File: src/rtl/avs_mm_crc_engine.sv
// Avalon-MM slave CRC accelerator with configurable width, polynomial, init,
// xorout, reflection and bus width. Enabled bytes of a DATA write are folded
// into the CRC one per clock, lowest lane first, while the master is stalled
// on any access that would observe or disturb the in-flight result.
module avs_mm_crc_engine #(
   parameter int          DATA_W  = 32,
   parameter int          CRC_W   = 32,
   parameter logic [31:0] POLY    = 32'h04C11DB7,
   parameter logic [31:0] INIT    = 32'hFFFFFFFF,
   parameter logic [31:0] XOROUT  = 32'hFFFFFFFF,
   parameter int          REFLECT = 1
) (
   input  logic                clk,
   input  logic                reset,
   input  logic [7:0]          avs_address,
   input  logic                avs_read,
   output logic [DATA_W-1:0]   avs_readdata,
   input  logic                avs_write,
   input  logic [DATA_W-1:0]   avs_writedata,
   input  logic [DATA_W/8-1:0] avs_byteenable,
   output logic                avs_waitrequest
);

   localparam int NB = DATA_W / 8;

   localparam logic [7:0] ADDR_DATA   = 8'h00;
   localparam logic [7:0] ADDR_CTRL   = 8'h01;
   localparam logic [7:0] ADDR_STATUS = 8'h02;
   localparam logic [7:0] ADDR_RAW    = 8'h03;
   localparam logic [7:0] ADDR_COUNT  = 8'h04;

   function automatic logic [CRC_W-1:0] bit_rev(input logic [CRC_W-1:0] v);
      logic [CRC_W-1:0] r;
      r = '0;
      for (int i = 0; i < CRC_W; i++) r[i] = v[CRC_W-1-i];
      return r;
   endfunction

   localparam logic [CRC_W-1:0] POLY_N   = POLY[CRC_W-1:0];
   localparam logic [CRC_W-1:0] POLY_R   = bit_rev(POLY[CRC_W-1:0]);
   localparam logic [CRC_W-1:0] INIT_N   = INIT[CRC_W-1:0];
   localparam logic [CRC_W-1:0] XOROUT_N = XOROUT[CRC_W-1:0];

   // One byte of CRC as eight unrolled bit-serial steps.
   function automatic logic [CRC_W-1:0] crc_byte(input logic [CRC_W-1:0] c_in,
                                                 input logic [7:0] b);
      logic [CRC_W-1:0] c;
      c = c_in;
      if (REFLECT != 0) begin
         c[7:0] = c[7:0] ^ b;
         for (int k = 0; k < 8; k++) c = c[0] ? ((c >> 1) ^ POLY_R) : (c >> 1);
      end else begin
         c[CRC_W-1 -: 8] = c[CRC_W-1 -: 8] ^ b;
         for (int k = 0; k < 8; k++) c = c[CRC_W-1] ? ((c << 1) ^ POLY_N) : (c << 1);
      end
      return c;
   endfunction

   typedef enum logic {IDLE, BUSY} state_t;

   state_t             state;
   logic [CRC_W-1:0]   crc;
   logic [31:0]        count;
   logic [NB-1:0]      mask;
   logic [DATA_W-1:0]  data;

   logic               busy;
   logic               stall_addr;
   logic               wr_acc;
   logic               rd_acc;
   logic [7:0]         lane_byte;
   logic [NB-1:0]      next_mask;
   logic [63:0]        rd_word;

   assign busy       = (state == BUSY);
   assign stall_addr = (avs_address == ADDR_DATA) || (avs_address == ADDR_CTRL) ||
                       (avs_address == ADDR_RAW);

   // Stall only accesses that touch the CRC while bytes are still in flight;
   // reset always releases the bus.
   assign avs_waitrequest = reset && busy && (avs_read || avs_write) && stall_addr;
   assign wr_acc          = reset && avs_write && !avs_waitrequest;
   assign rd_acc          = reset && avs_read && !avs_write && !avs_waitrequest;

   // Pick the lowest pending lane and drop it from the remaining mask.
   always_comb begin
      lane_byte = '0;
      for (int i = NB - 1; i >= 0; i--) begin
         if (mask[i]) lane_byte = data[i*8 +: 8];
      end
      next_mask = mask & (mask - NB'(1));
   end

   // Register readback mux; unused addresses and unaccepted cycles return 0.
   always_comb begin
      rd_word = '0;
      case (avs_address)
         ADDR_DATA:   rd_word = 64'(crc ^ XOROUT_N);
         ADDR_STATUS: rd_word = 64'(busy);
         ADDR_RAW:    rd_word = 64'(crc);
         ADDR_COUNT:  rd_word = 64'(count);
         default:     rd_word = '0;
      endcase
      avs_readdata = rd_acc ? rd_word[DATA_W-1:0] : '0;
   end

   // Control FSM: latch a DATA word in IDLE, then fold one byte per clock.
   always_ff @(posedge clk) begin
      if (!reset) begin
         state <= IDLE;
         crc   <= INIT_N;
         count <= '0;
         mask  <= '0;
         data  <= '0;
      end else begin
         case (state)
            IDLE: begin
               if (wr_acc) begin
                  if (avs_address == ADDR_DATA && avs_byteenable != '0) begin
                     data  <= avs_writedata;
                     mask  <= avs_byteenable;
                     state <= BUSY;
                  end else if (avs_address == ADDR_CTRL && avs_writedata[0]) begin
                     crc   <= INIT_N;
                     count <= '0;
                  end
               end
            end
            BUSY: begin
               crc   <= crc_byte(crc, lane_byte);
               count <= count + 32'd1;
               mask  <= next_mask;
               if (next_mask == '0) state <= IDLE;
            end
            default: state <= IDLE;
         endcase
      end
   end

endmodule

File: config.mk
export PLATFORM = asap7
export DESIGN_NAME = avs_mm_crc_engine
export DESIGN_NICKNAME = d
export VERILOG_FILES = /design/src/rtl/avs_mm_crc_engine.sv
export SDC_FILE = /design/constraint.sdc
export NUM_CORES = 1
export LEC_CHECK = 0
export ABC_CLOCK_PERIOD_IN_PS = 657
export BUFFER_PORTS_ARGS = -buffer_cell BUFx2_ASAP7_75t_R
export CAP_MARGIN = 20
export CORE_ASPECT_RATIO = 1.1
export CORE_UTILIZATION = 58
export CORNER = TC
export CTS_CLUSTER_DIAMETER = 30
export CTS_CLUSTER_SIZE = 24
export DETAILED_ROUTE_END_ITERATION = 12
export GPL_TIMING_DRIVEN = 0
export PLACE_DENSITY = 0.81
export SYNTH_ARGS = -nofsm -noshare
export SYNTH_HDL_FRONTEND = slang
export SYNTH_SLANG_ARGS = --single-unit
File: constraint.sdc
# times in ps, capacitances in fF
create_clock -name clk -period 657 [get_ports clk]
set_input_delay 131.4 -clock clk [delete_from_list [all_inputs] [get_ports clk]]
set_output_delay 131.4 -clock clk [all_outputs]
set_load 2 [all_outputs]
==> flow_summary.json, run 1 <==
{
  "outcome": "finished clean",
  "place_ws_ps": 75.6,
  "design_power_total_mw": 0.314,
  "antenna_cells": 0,
  "fin_skew_ps": 5.81,
  "drtPass1Iterations": 4,
  "vdd.ir_drop.worst_v": 0.00118,
  "library_cell_with_the_largest_summed_area_after_synthesis": "DFFHQNx1_ASAP7_75t_R",
  "rsz0062_at_grt": "false",
  "synthesis.area_per_instance_um2": 0.127,
  "nNetsFinal": 867,
  "required_ps": 526,
  "synth_seq_cells": 101,
  "place_congestion": 0.570,
  "finish.cell_count_without_fillers": 920,
  "share_of_final_layout_standard_cells_stronger_than_drive_strength_1_pct": 44.3,
  "place.detailed.hpwl_um": 1660,
  "worst_hold_path.endpoint": "count[30]",
  "part_of_the_yosys_area_used_for_sequential_elements_pct": 31.8,
  "finalWirelength_um": 2100,
  "avgViaCountPerCell": 7.58,
  "floorplan.core_area_um2": 155,
  "clockRootBuffer": "BUFx4_ASAP7_75t_R",
  "initialDrtViolationCount": 172,
  "initial_core_util_pct": 59.7,
  "cts_buffers": 9,
  "design.die.area_um2": 215,
  "powerDensity_nw_per_um2": 3030,
  "reg2reg_from": "count[1]",
  "synth_area_um2": 92.8,
  "via_count_of_the_first_global_routing_pass": 6435,
  "wl_m3_um": 1080,
  "place.detailed.instances": 904,
  "timing.final.crit_period_ps": 586,
  "grt_util_all_layers_pct": 12.0,
  "ff2ff_setup_slack_ps": 181,
  "netlist.area_leader.share_pct": 31.8,
  "floorplan.io_pins": 81,
  "synthDistinctLibCells": 29,
  "yosysWarnings": 1,
  "min_period_over_period_pct": 89.2,
  "timing.critical_path.cells": "BUFx2 > OR5x1 > OR4x1 > BUFx2 > AO21x1 > AND4x1 > AND2x2 > BUFx2 > OA21x2 > BUFx2",
  "worstPathMaxFanout": 10,
  "postCtsResizedCells": 0,
  "leakagePower_nw": 110,
  "fin_ws_ps": 71.0,
  "clock_tree.buffer_depth": 2,
  "finalSetupViolations": 0,
  "synthArstFlopShare_pct": 0,
  "hold_class": "flip-flop to flip-flop",
  "number_of_cells_on_the_worst_hold_path": 1,
  "max_clock_freq_mhz": 1710,
  "chipHeight_um": 15.3,
  "max_cap_viol_count": 0,
  "drc_errors": 0,
  "floorplan.rows": 48,
  "criticalPathCategory": "input pin to output pin",
  "tritoncts": "done",
  "synthCells": 728,
  "ctsHtreeMaxLevel": 3,
  "synthesis.nets": 776,
  "worst-endpoint-arrival_ps": 455,
  "worstMarginPinSlew_ps": 87.3,
  "area_delta_synth_final_pct": 11.8,
  "buffer_ports.inserted": 80,
  "rr_worst_depth": 9,
  "wl_m2_um": 747,
  "post_route_hold_slack_ps": 58.1,
  "path_common_cell": "BUFx2_ASAP7_75t_R",
  "finalHoldViolCount": 0,
  "synthFlopType": "DFFHQNx1_ASAP7_75t_R",
  "cts_sinks": 101,
  "overflow": 0,
  "vias": 6972,
  "max_slew_margin_pct": 72.7,
  "floorplan.die.width_um": 14.1,
  "worstSetupEndpointType": "output pin",
  "cp_slowest_stage_delay_ps": 63,
  "wl_m4_um": 232,
  "fin_tns_setup_ps": 0,
  "worst_r2r_endpoint": "count[28]",
  "grt_start_max_net_pins": 17,
  "synthTopCellsByArea": "DFFHQNx1_ASAP7_75t_R 32%, XNOR2x2_ASAP7_75t_R 10%, NAND2x1_ASAP7_75t_R 7.6%",
  "wl_cell_um": 2.28,
  "source_to_sink_clock_delay_at_the_later_pin_of_the_worst_skew_pair_ps": 69,
  "cp-start-kind": "input pin",
  "cts-hold-fix-buffers": 0,
  "report.final.slew_viol_count": 0,
  "global_route_wire_length_before_repair_um": 3230,
  "clk_transition_reported_paths_ps": 29,
  "detail-route-antenna-nets": 0,
  "post-cts-setup-buffers": 0,
  "cpMaxStageDelayCell": "OR5x1_ASAP7_75t_R",
  "hp-start": "count[30]"
}
routing by layer:
layer / vias to the layer above / GRT usage [%] / share of wire, %
M1: 2708 / - / -
M5: 0 / 2.70 / 1.8
M3: 419 / 25.9 / 51
M6: 0 / 0 / 0
M7: - / 0 / 0
M4: 34 / 3.29 / 11
M2: 3811 / 26.2 / 36
worst max-delay path: cells and delay by family:
family	cells	cell delay [ps]
AOI/OAI and AO/OA	2	57
buffers and inverters	4	100
and+or+nand+nor	4	163
sequential cells by signal, summed over array words and instances, names as in the netlist:
name	flops
count	32
crc	32
data	32
mask	4
busy	1
cells by family after synthesis:
group           Yosys count  synth area share (%)
fa+ha+maj                 1                 0.141
simple gates            251                  24.2
xor+xnor                 73                  12.6
compound gates          221                  25.9
flops                   101                  31.8
buf+inv                  81                  5.39
cell usage in the layout, fill, tap and decap left out, types with 8 or more instances in the layout:
cell type             Yosys  routed
AND2x2_ASAP7_75t_R       15      15
AND3x1_ASAP7_75t_R       44      44
AO21x1_ASAP7_75t_R       54      54
AO22x1_ASAP7_75t_R       28      28
AOI21x1_ASAP7_75t_R       9       9
BUFx2_ASAP7_75t_R        50     131
BUFx4_ASAP7_75t_R         0       9
DFFHQNx1_ASAP7_75t_R    101     101
INVx1_ASAP7_75t_R        31      31
NAND2x1_ASAP7_75t_R      81      81
NOR2x1_ASAP7_75t_R       54      54
OA211x2_ASAP7_75t_R      41      41
OA21x2_ASAP7_75t_R       65      65
OAI21x1_ASAP7_75t_R       9       9
OR2x2_ASAP7_75t_R        16      16
OR3x1_ASAP7_75t_R        20      20
OR4x1_ASAP7_75t_R         8       8
XNOR2x2_ASAP7_75t_R      58      58
XOR2x2_ASAP7_75t_R       15      15
power by group:
group	leakage [nW]	internal (mW)	switching, mW	total (mW)
Clock	2.71	0.0554	0.0639	0.119
Combinational	85.4	0.00619	0.00795	0.0142
Sequential	21.8	0.180	0.0000900	0.180
Total	110	0.242	0.0719	0.314
per-stage QoR:
| stage | instance area (µm²) | utilization, % |
|---|---|---|
| 4_1_cts | 104 | 66.7 |
| 3_5_place_dp | 101 | 65.3 |
| 6_report | 104 | 66.7 |
| 2_1_floorplan | 92.8 | - |
| 5_1_grt | 104 | 66.7 |
| 3_3_place_gp | 101 | 65.3 |
synthesized netlist by cell type, types with 4 or more instances:
cell type	instances
DFFHQNx1_ASAP7_75t_R	101
NAND2x1_ASAP7_75t_R	81
OA21x2_ASAP7_75t_R	65
XNOR2x2_ASAP7_75t_R	58
AO21x1_ASAP7_75t_R	54
NOR2x1_ASAP7_75t_R	54
BUFx2_ASAP7_75t_R	50
AND3x1_ASAP7_75t_R	44
OA211x2_ASAP7_75t_R	41
INVx1_ASAP7_75t_R	31
AO22x1_ASAP7_75t_R	28
OR3x1_ASAP7_75t_R	20
OR2x2_ASAP7_75t_R	16
AND2x2_ASAP7_75t_R	15
XOR2x2_ASAP7_75t_R	15
AOI21x1_ASAP7_75t_R	9
OAI21x1_ASAP7_75t_R	9
OR4x1_ASAP7_75t_R	8
OA22x2_ASAP7_75t_R	6
OR5x1_ASAP7_75t_R	6
AND4x1_ASAP7_75t_R	4
AO32x1_ASAP7_75t_R	4
layout make-up:
| class | instances | area [µm²] |
|---|---|---|
| multi-input cells | 546 | 58.3 |
| repair buffers | 80 | 5.83 |
| clock inverters | 2 | 0.423 |
| clock buffers | 14 | 1.87 |
| inverters | 31 | 1.36 |
| flip-flops and latches | 101 | 29.5 |
| fillers | 829 | 51.7 |
| plain buffers | 50 | 3.65 |
| well taps | 96 | 2.80 |
worst max path at each step:
| stage | start | endpoint | slack [ps] | cells past startpoint |
|---|---|---|---|---|
| detailed placement | avs_address[5] | avs_readdata[8] | 76 | 10 |
| floorplan | avs_address[5] | avs_readdata[10] | 138 | 8 |
| finish | avs_address[5] | avs_readdata[6] | 71 | 10 |
| global route | avs_address[5] | avs_readdata[5] | 63 | 10 |
| global placement | avs_address[5] | avs_readdata[1] | 77 | 10 |
| CTS | avs_address[5] | avs_readdata[8] | 75 | 10 |
Note: power is estimated with default switching activity, not from simulation.
==> run 2, diff against run 1 <==
ABC_CLOCK_PERIOD_IN_PS = 536   (was 657)
CORE_UTILIZATION = 54   (was 58)
PLACE_DENSITY = 0.79   (was 0.81)
clock period = 536 ps   (was 657 ps; I/O delays follow)
==> flow_summary.json, run 2 (synthesis results as in run 1) <==
{
  "share_of_final_layout_standard_cells_stronger_than_drive_strength_1_pct": 44.4,
  "finalSetupViolations": 0,
  "powerDensity_nw_per_um2": 3570,
  "clock_tree.buffer_depth": 2,
  "hp-start": "count[30]",
  "wl_cell_um": 2.34,
  "final-seq-area_um2": 29.5,
  "global_route_wire_length_before_repair_um": 3280,
  "min_period_over_period_pct": 99.1,
  "cts_buffers": 9,
  "report.final.slew_viol_count": 0,
  "max_slew_margin_pct": 72.3,
  "leakagePower_nw": 110,
  "outcome": "finished clean",
  "initialDrtViolationCount": 183,
  "top_regs": "count: 32 flops, crc: 32 flops, data: 32 flops",
  "place.detailed.hpwl_um": 1710,
  "via_count_of_the_first_global_routing_pass": 6466,
  "rsz0062_at_grt": "false",
  "finalHoldViolCount": 0,
  "nNetsFinal": 868,
  "drc_errors": 0,
  "mostFrequentLayoutCell": "BUFx2_ASAP7_75t_R",
  "post-cts-setup-buffers": 1,
  "timing.critical_path.cells": "BUFx2 > OR5x1 > OR4x1 > BUFx2 > AO21x1 > AND4x1 > AND2x2 > BUFx2 > OA21x2 > BUFx2",
  "worst_hold_path.endpoint": "count[30]",
  "grt_util_all_layers_pct": 11.4,
  "criticalPathCategory": "input pin to output pin",
  "vdd.ir_drop.worst_v": 0.00142,
  "ff2ff_setup_slack_ps": 59,
  "cp_slowest_stage_delay_ps": 54,
  "avgViaCountPerCell": 7.62,
  "cts_sinks": 101,
  "finish.cell_count_without_fillers": 925,
  "ctsHtreeMaxLevel": 3,
  "finalWirelength_um": 2160,
  "place_congestion": 0.597,
  "required_ps": 429,
  "antenna_cells": 0,
  "tritoncts": "done",
  "vias": 7045,
  "design.die.area_um2": 228,
  "worst-endpoint-arrival_ps": 424,
  "cp-start-kind": "input pin",
  "nFillCells": 860,
  "chipHeight_um": 15.7,
  "rr_worst_depth": 9,
  "place.detailed.instances": 908,
  "clockRootBuffer": "BUFx4_ASAP7_75t_R",
  "hold_class": "flip-flop to flip-flop",
  "max_cap_viol_count": 0,
  "floorplan.die.width_um": 14.5,
  "fin_tns_setup_ps": 0,
  "grt_start_max_net_pins": 18,
  "buffer_ports.inserted": 80,
  "detail-route-antenna-nets": 0,
  "worst_r2r_endpoint": "count[28]",
  "overflow": 0,
  "area_delta_synth_final_pct": 11.4,
  "floorplan.core_area_um2": 168,
  "path_common_cell": "BUFx2_ASAP7_75t_R",
  "postLayoutCoreUtil_pct": 61.6,
  "cts-hold-fix-buffers": 0,
  "critical-path-top-delay-family": "simple AND/OR/NAND/NOR gates",
  "worstPathMaxFanout": 10,
  "fin_skew_ps": 5.71,
  "number_of_cells_on_the_worst_hold_path": 1,
  "clk_transition_reported_paths_ps": 30,
  "floorplan.io_pins": 81,
  "cpMaxStageDelayCell": "OR5x1_ASAP7_75t_R",
  "max_clock_freq_mhz": 1880,
  "drtPass1Iterations": 3,
  "worstSetupEndpointType": "output pin",
  "multi_input_comb_area_um2": 58.3,
  "layout.cells.most_common_list": "130 x BUFx2_ASAP7_75t_R, 101 x DFFHQNx1_ASAP7_75t_R, 81 x NAND2x1_ASAP7_75t_R",
  "floorplan.rows": 50,
  "timing.final.crit_period_ps": 531,
  "initial_core_util_pct": 55.3,
  "postCtsResizedCells": 0,
  "source_to_sink_clock_delay_at_the_later_pin_of_the_worst_skew_pair_ps": 69,
  "cp_num_buf_inv": 4,
  "reg2reg_from": "count[1]",
  "worstMarginPinSlew_ps": 88.6
}
==> run 2: layout make-up <==
class                      count  area share, %
multi-input combinational    546           56.4
sequential                   101           28.5
timing repair buffer          81           5.73
buffer                        50           3.53
tap                          100           2.82
inverter                      31           1.31
clock buffer                  11           1.20
clock inverter                 5          0.494
==> run 2: stage by stage <==
step           worst slack, ps  instance area (µm²)  hold slack, ps  total power, mW
2_1_floorplan             65.1                 92.8            56.4            0.240
3_3_place_gp              4.18                  102            57.9            0.248
3_5_place_dp            -0.497                  102            60.6            0.248
4_1_cts                   13.0                  103            59.9            0.369
5_1_grt                   2.53                  103            60.8            0.375
6_report                  5.06                  103            59.2            0.369
==> run 2: metal layers <==
| metal | global-route usage [%] | vias up | routed length [µm] |
|---|---|---|---|
| M1 | - | 2710 | - |
| M7 | 0 | - | 0 |
| M6 | 0 | 0 | 0 |
| M5 | 2.76 | 0 | 43 |
| M2 | 25.4 | 3805 | 800 |
| M4 | 3.22 | 37 | 237 |
| M3 | 23.9 | 493 | 1080 |
==> run 2: worst max path at each step <==
| stage | from | to | slack (ps) | depth (start not counted) |
|---|---|---|---|---|
| finish | avs_address[3] | avs_readdata[1] | 5 | 10 |
| CTS | avs_address[3] | avs_readdata[4] | 13 | 10 |
| global route | avs_address[3] | avs_readdata[4] | 3 | 10 |
| floorplan | avs_address[5] | avs_readdata[10] | 65 | 8 |
| global placement | avs_address[5] | avs_readdata[7] | 4 | 10 |
| detailed placement | avs_address[5] | avs_readdata[1] | -0.5 | 10 |
==> run 2: where the power goes <==
group | internal (mW) | switching (mW)
clock network | 0.0476 | 0.0825
registers | 0.221 | 0.000111
logic | 0.00763 | 0.00987
total | 0.276 | 0.0925
==> run 3, diff against run 2 <==
CORE_UTILIZATION = 47   (was 54)
PLACE_DENSITY = 0.71   (was 0.79)
==> flow_summary.json, run 3 (synthesis results as in run 1) <==
{
  "outcome": "finished clean",
  "source_to_sink_clock_delay_at_the_later_pin_of_the_worst_skew_pair_ps": 71,
  "multi_input_comb_area_um2": 58.3,
  "area_delta_synth_final_pct": 13.2,
  "place_ws_ps": 0.368,
  "worst_r2r_endpoint": "count[28]",
  "overflow": 0,
  "fin_skew_ps": 6.61,
  "tritoncts": "done",
  "wl_m3_um": 1140,
  "timing.critical_path.to": "avs_readdata[11]",
  "antenna_cells": 0,
  "timing.final.crit_period_ps": 530,
  "detail-route-antenna-nets": 0,
  "ff2ff_setup_slack_ps": 60,
  "pwr-share-comb_pct": 4.5,
  "chipHeight_um": 16.7,
  "initial_core_util_pct": 47.7,
  "cp-start-kind": "input pin",
  "leakagePower_nw": 110,
  "grt_start_max_net_pins": 21,
  "floorplan.core_area_um2": 194,
  "worstPathMaxFanout": 10,
  "cts_buffers": 9,
  "floorplan.rows": 54,
  "fin_ws_ps": 6.49,
  "nNetsFinal": 868,
  "p_switching_mw": 0.104,
  "launching_instance_or_port_of_the_critical_path": "avs_address[5]",
  "powerDensity_nw_per_um2": 3730,
  "mostFrequentLayoutCell": "BUFx2_ASAP7_75t_R",
  "worst-endpoint-arrival_ps": 422,
  "vias": 7013,
  "finalHoldViolCount": 0,
  "report.final.slew_viol_count": 0,
  "place.detailed.hpwl_um": 1780,
  "ctsHtreeMaxLevel": 3,
  "max_clock_freq_mhz": 1890,
  "worstSetupEndpointType": "output pin",
  "required_ps": 429,
  "share_of_final_layout_standard_cells_stronger_than_drive_strength_1_pct": 44.4,
  "top_regs": "count: 32 flops, crc: 32 flops, data: 32 flops",
  "via_count_of_the_first_global_routing_pass": 6395,
  "wl_m2_um": 860,
  "floorplan.io_pins": 81,
  "fin_tns_setup_ps": 0,
  "wl_cell_um": 2.39,
  "wl_m4_um": 194,
  "vdd.ir_drop.worst_v": 0.00134,
  "max_slew_margin_pct": 72.3,
  "final-seq-area_um2": 29.5,
  "post_route_hold_slack_ps": 59.0,
  "seqPwrFrac_pct": 56.4,
  "power.clock.fraction_pct": 39.1,
  "nFillCells": 1046,
  "floorplan.die.width_um": 15.4,
  "rsz0062_at_grt": "false",
  "internal_power_mw": 0.288,
  "worstMarginPinSlew_ps": 88.7,
  "clockRootBuffer": "BUFx4_ASAP7_75t_R",
  "buffer_ports.inserted": 80,
  "power.switching_fraction_pct": 26.5,
  "criticalPathCategory": "input pin to output pin",
  "clk_transition_reported_paths_ps": 36,
  "layout.cells.most_common_list": "129 x BUFx2_ASAP7_75t_R, 101 x DFFHQNx1_ASAP7_75t_R, 81 x NAND2x1_ASAP7_75t_R",
  "cts-hold-fix-buffers": 0,
  "cts_sinks": 101,
  "min_period_over_period_pct": 98.8,
  "global_route_wire_length_before_repair_um": 3380,
  "place_congestion": 0.597,
  "clock_tree.buffer_depth": 2,
  "initialDrtViolationCount": 159,
  "drtPass1Iterations": 3,
  "finalWirelength_um": 2230,
  "design.die.area_um2": 258,
  "max_cap_viol_count": 0,
  "drc_errors": 0,
  "reg2reg_from": "count[1]",
  "finalSetupViolations": 0,
  "grt_util_all_layers_pct": 10.3,
  "avgViaCountPerCell": 7.52,
  "hold_class": "flip-flop to flip-flop",
  "rr_worst_depth": 9
}
[run 3: worst min path at each step]
stage | depth (start not counted) | endpoint | startpoint
2_1_floorplan | 1 | count[30] | count[30]
3_3_place_gp | 1 | count[30] | count[30]
3_5_place_dp | 1 | count[30] | count[30]
4_1_cts | 3 | mask[2] | avs_byteenable[2]
5_1_grt | 3 | mask[2] | avs_byteenable[2]
6_report | 1 | count[30] | count[30]
[run 3: area by class of cell]
type                    count  share of cell area (%)
clock buffers              10                    1.29
multi-input cells         546                    55.5
inverters                  31                    1.29
plain buffers              50                    3.48
well taps                 108                    3.00
flip-flops and latches    101                    28.0
repair buffers             81                    5.64
clock inverters             6                    1.75
[run 3: through the flow]
stage	utilization, %	instances	total power, mW	area [µm²]
floorplan	-	728	0.240	92.8
global placement	52.3	916	0.248	102
detailed placement	52.3	916	0.249	102
CTS	54.0	932	0.392	105
global route	54.0	933	0.398	105
finish	54.0	933	0.392	105
[run 3: routing by layer]
| metal | track usage, % | vias to the layer above | part of all wire, % |
|---|---|---|---|
| M1 | - | 2710 | - |
| M2 | 23.6 | 3875 | 39 |
| M3 | 22.0 | 400 | 51 |
| M4 | 2.37 | 28 | 8.7 |
| M5 | 1.95 | 0 | 1.2 |
| M6 | 0 | 0 | 0 |
| M7 | 0 | - | 0 |
[run 3: critical path, stage by stage]
cell and delay (ps):
BUFx2_ASAP7_75t_R 15, OR5x1_ASAP7_75t_R 59, OR4x1_ASAP7_75t_R 41, BUFx2_ASAP7_75t_R 30
AO21x1_ASAP7_75t_R 31, AND4x1_ASAP7_75t_R 28, AND2x2_ASAP7_75t_R 28, BUFx2_ASAP7_75t_R 31
OA21x2_ASAP7_75t_R 25, BUFx2_ASAP7_75t_R 22
[run 3: power groups by stage]
stage	registers, mW	clock network (mW)	logic, mW
detailed placement	0.231	0	0.0175
global placement	0.231	0	0.0173
floorplan	0.231	0	0.00877
finish	0.221	0.153	0.0178
global route	0.221	0.159	0.0185
CTS	0.221	0.153	0.0176
[run 3: what timing repair did]
action,in CTS,in global routing
setup buffers,0,1
setup endpoints to repair,2,30
pin swaps,1,1
resized for setup,0,1
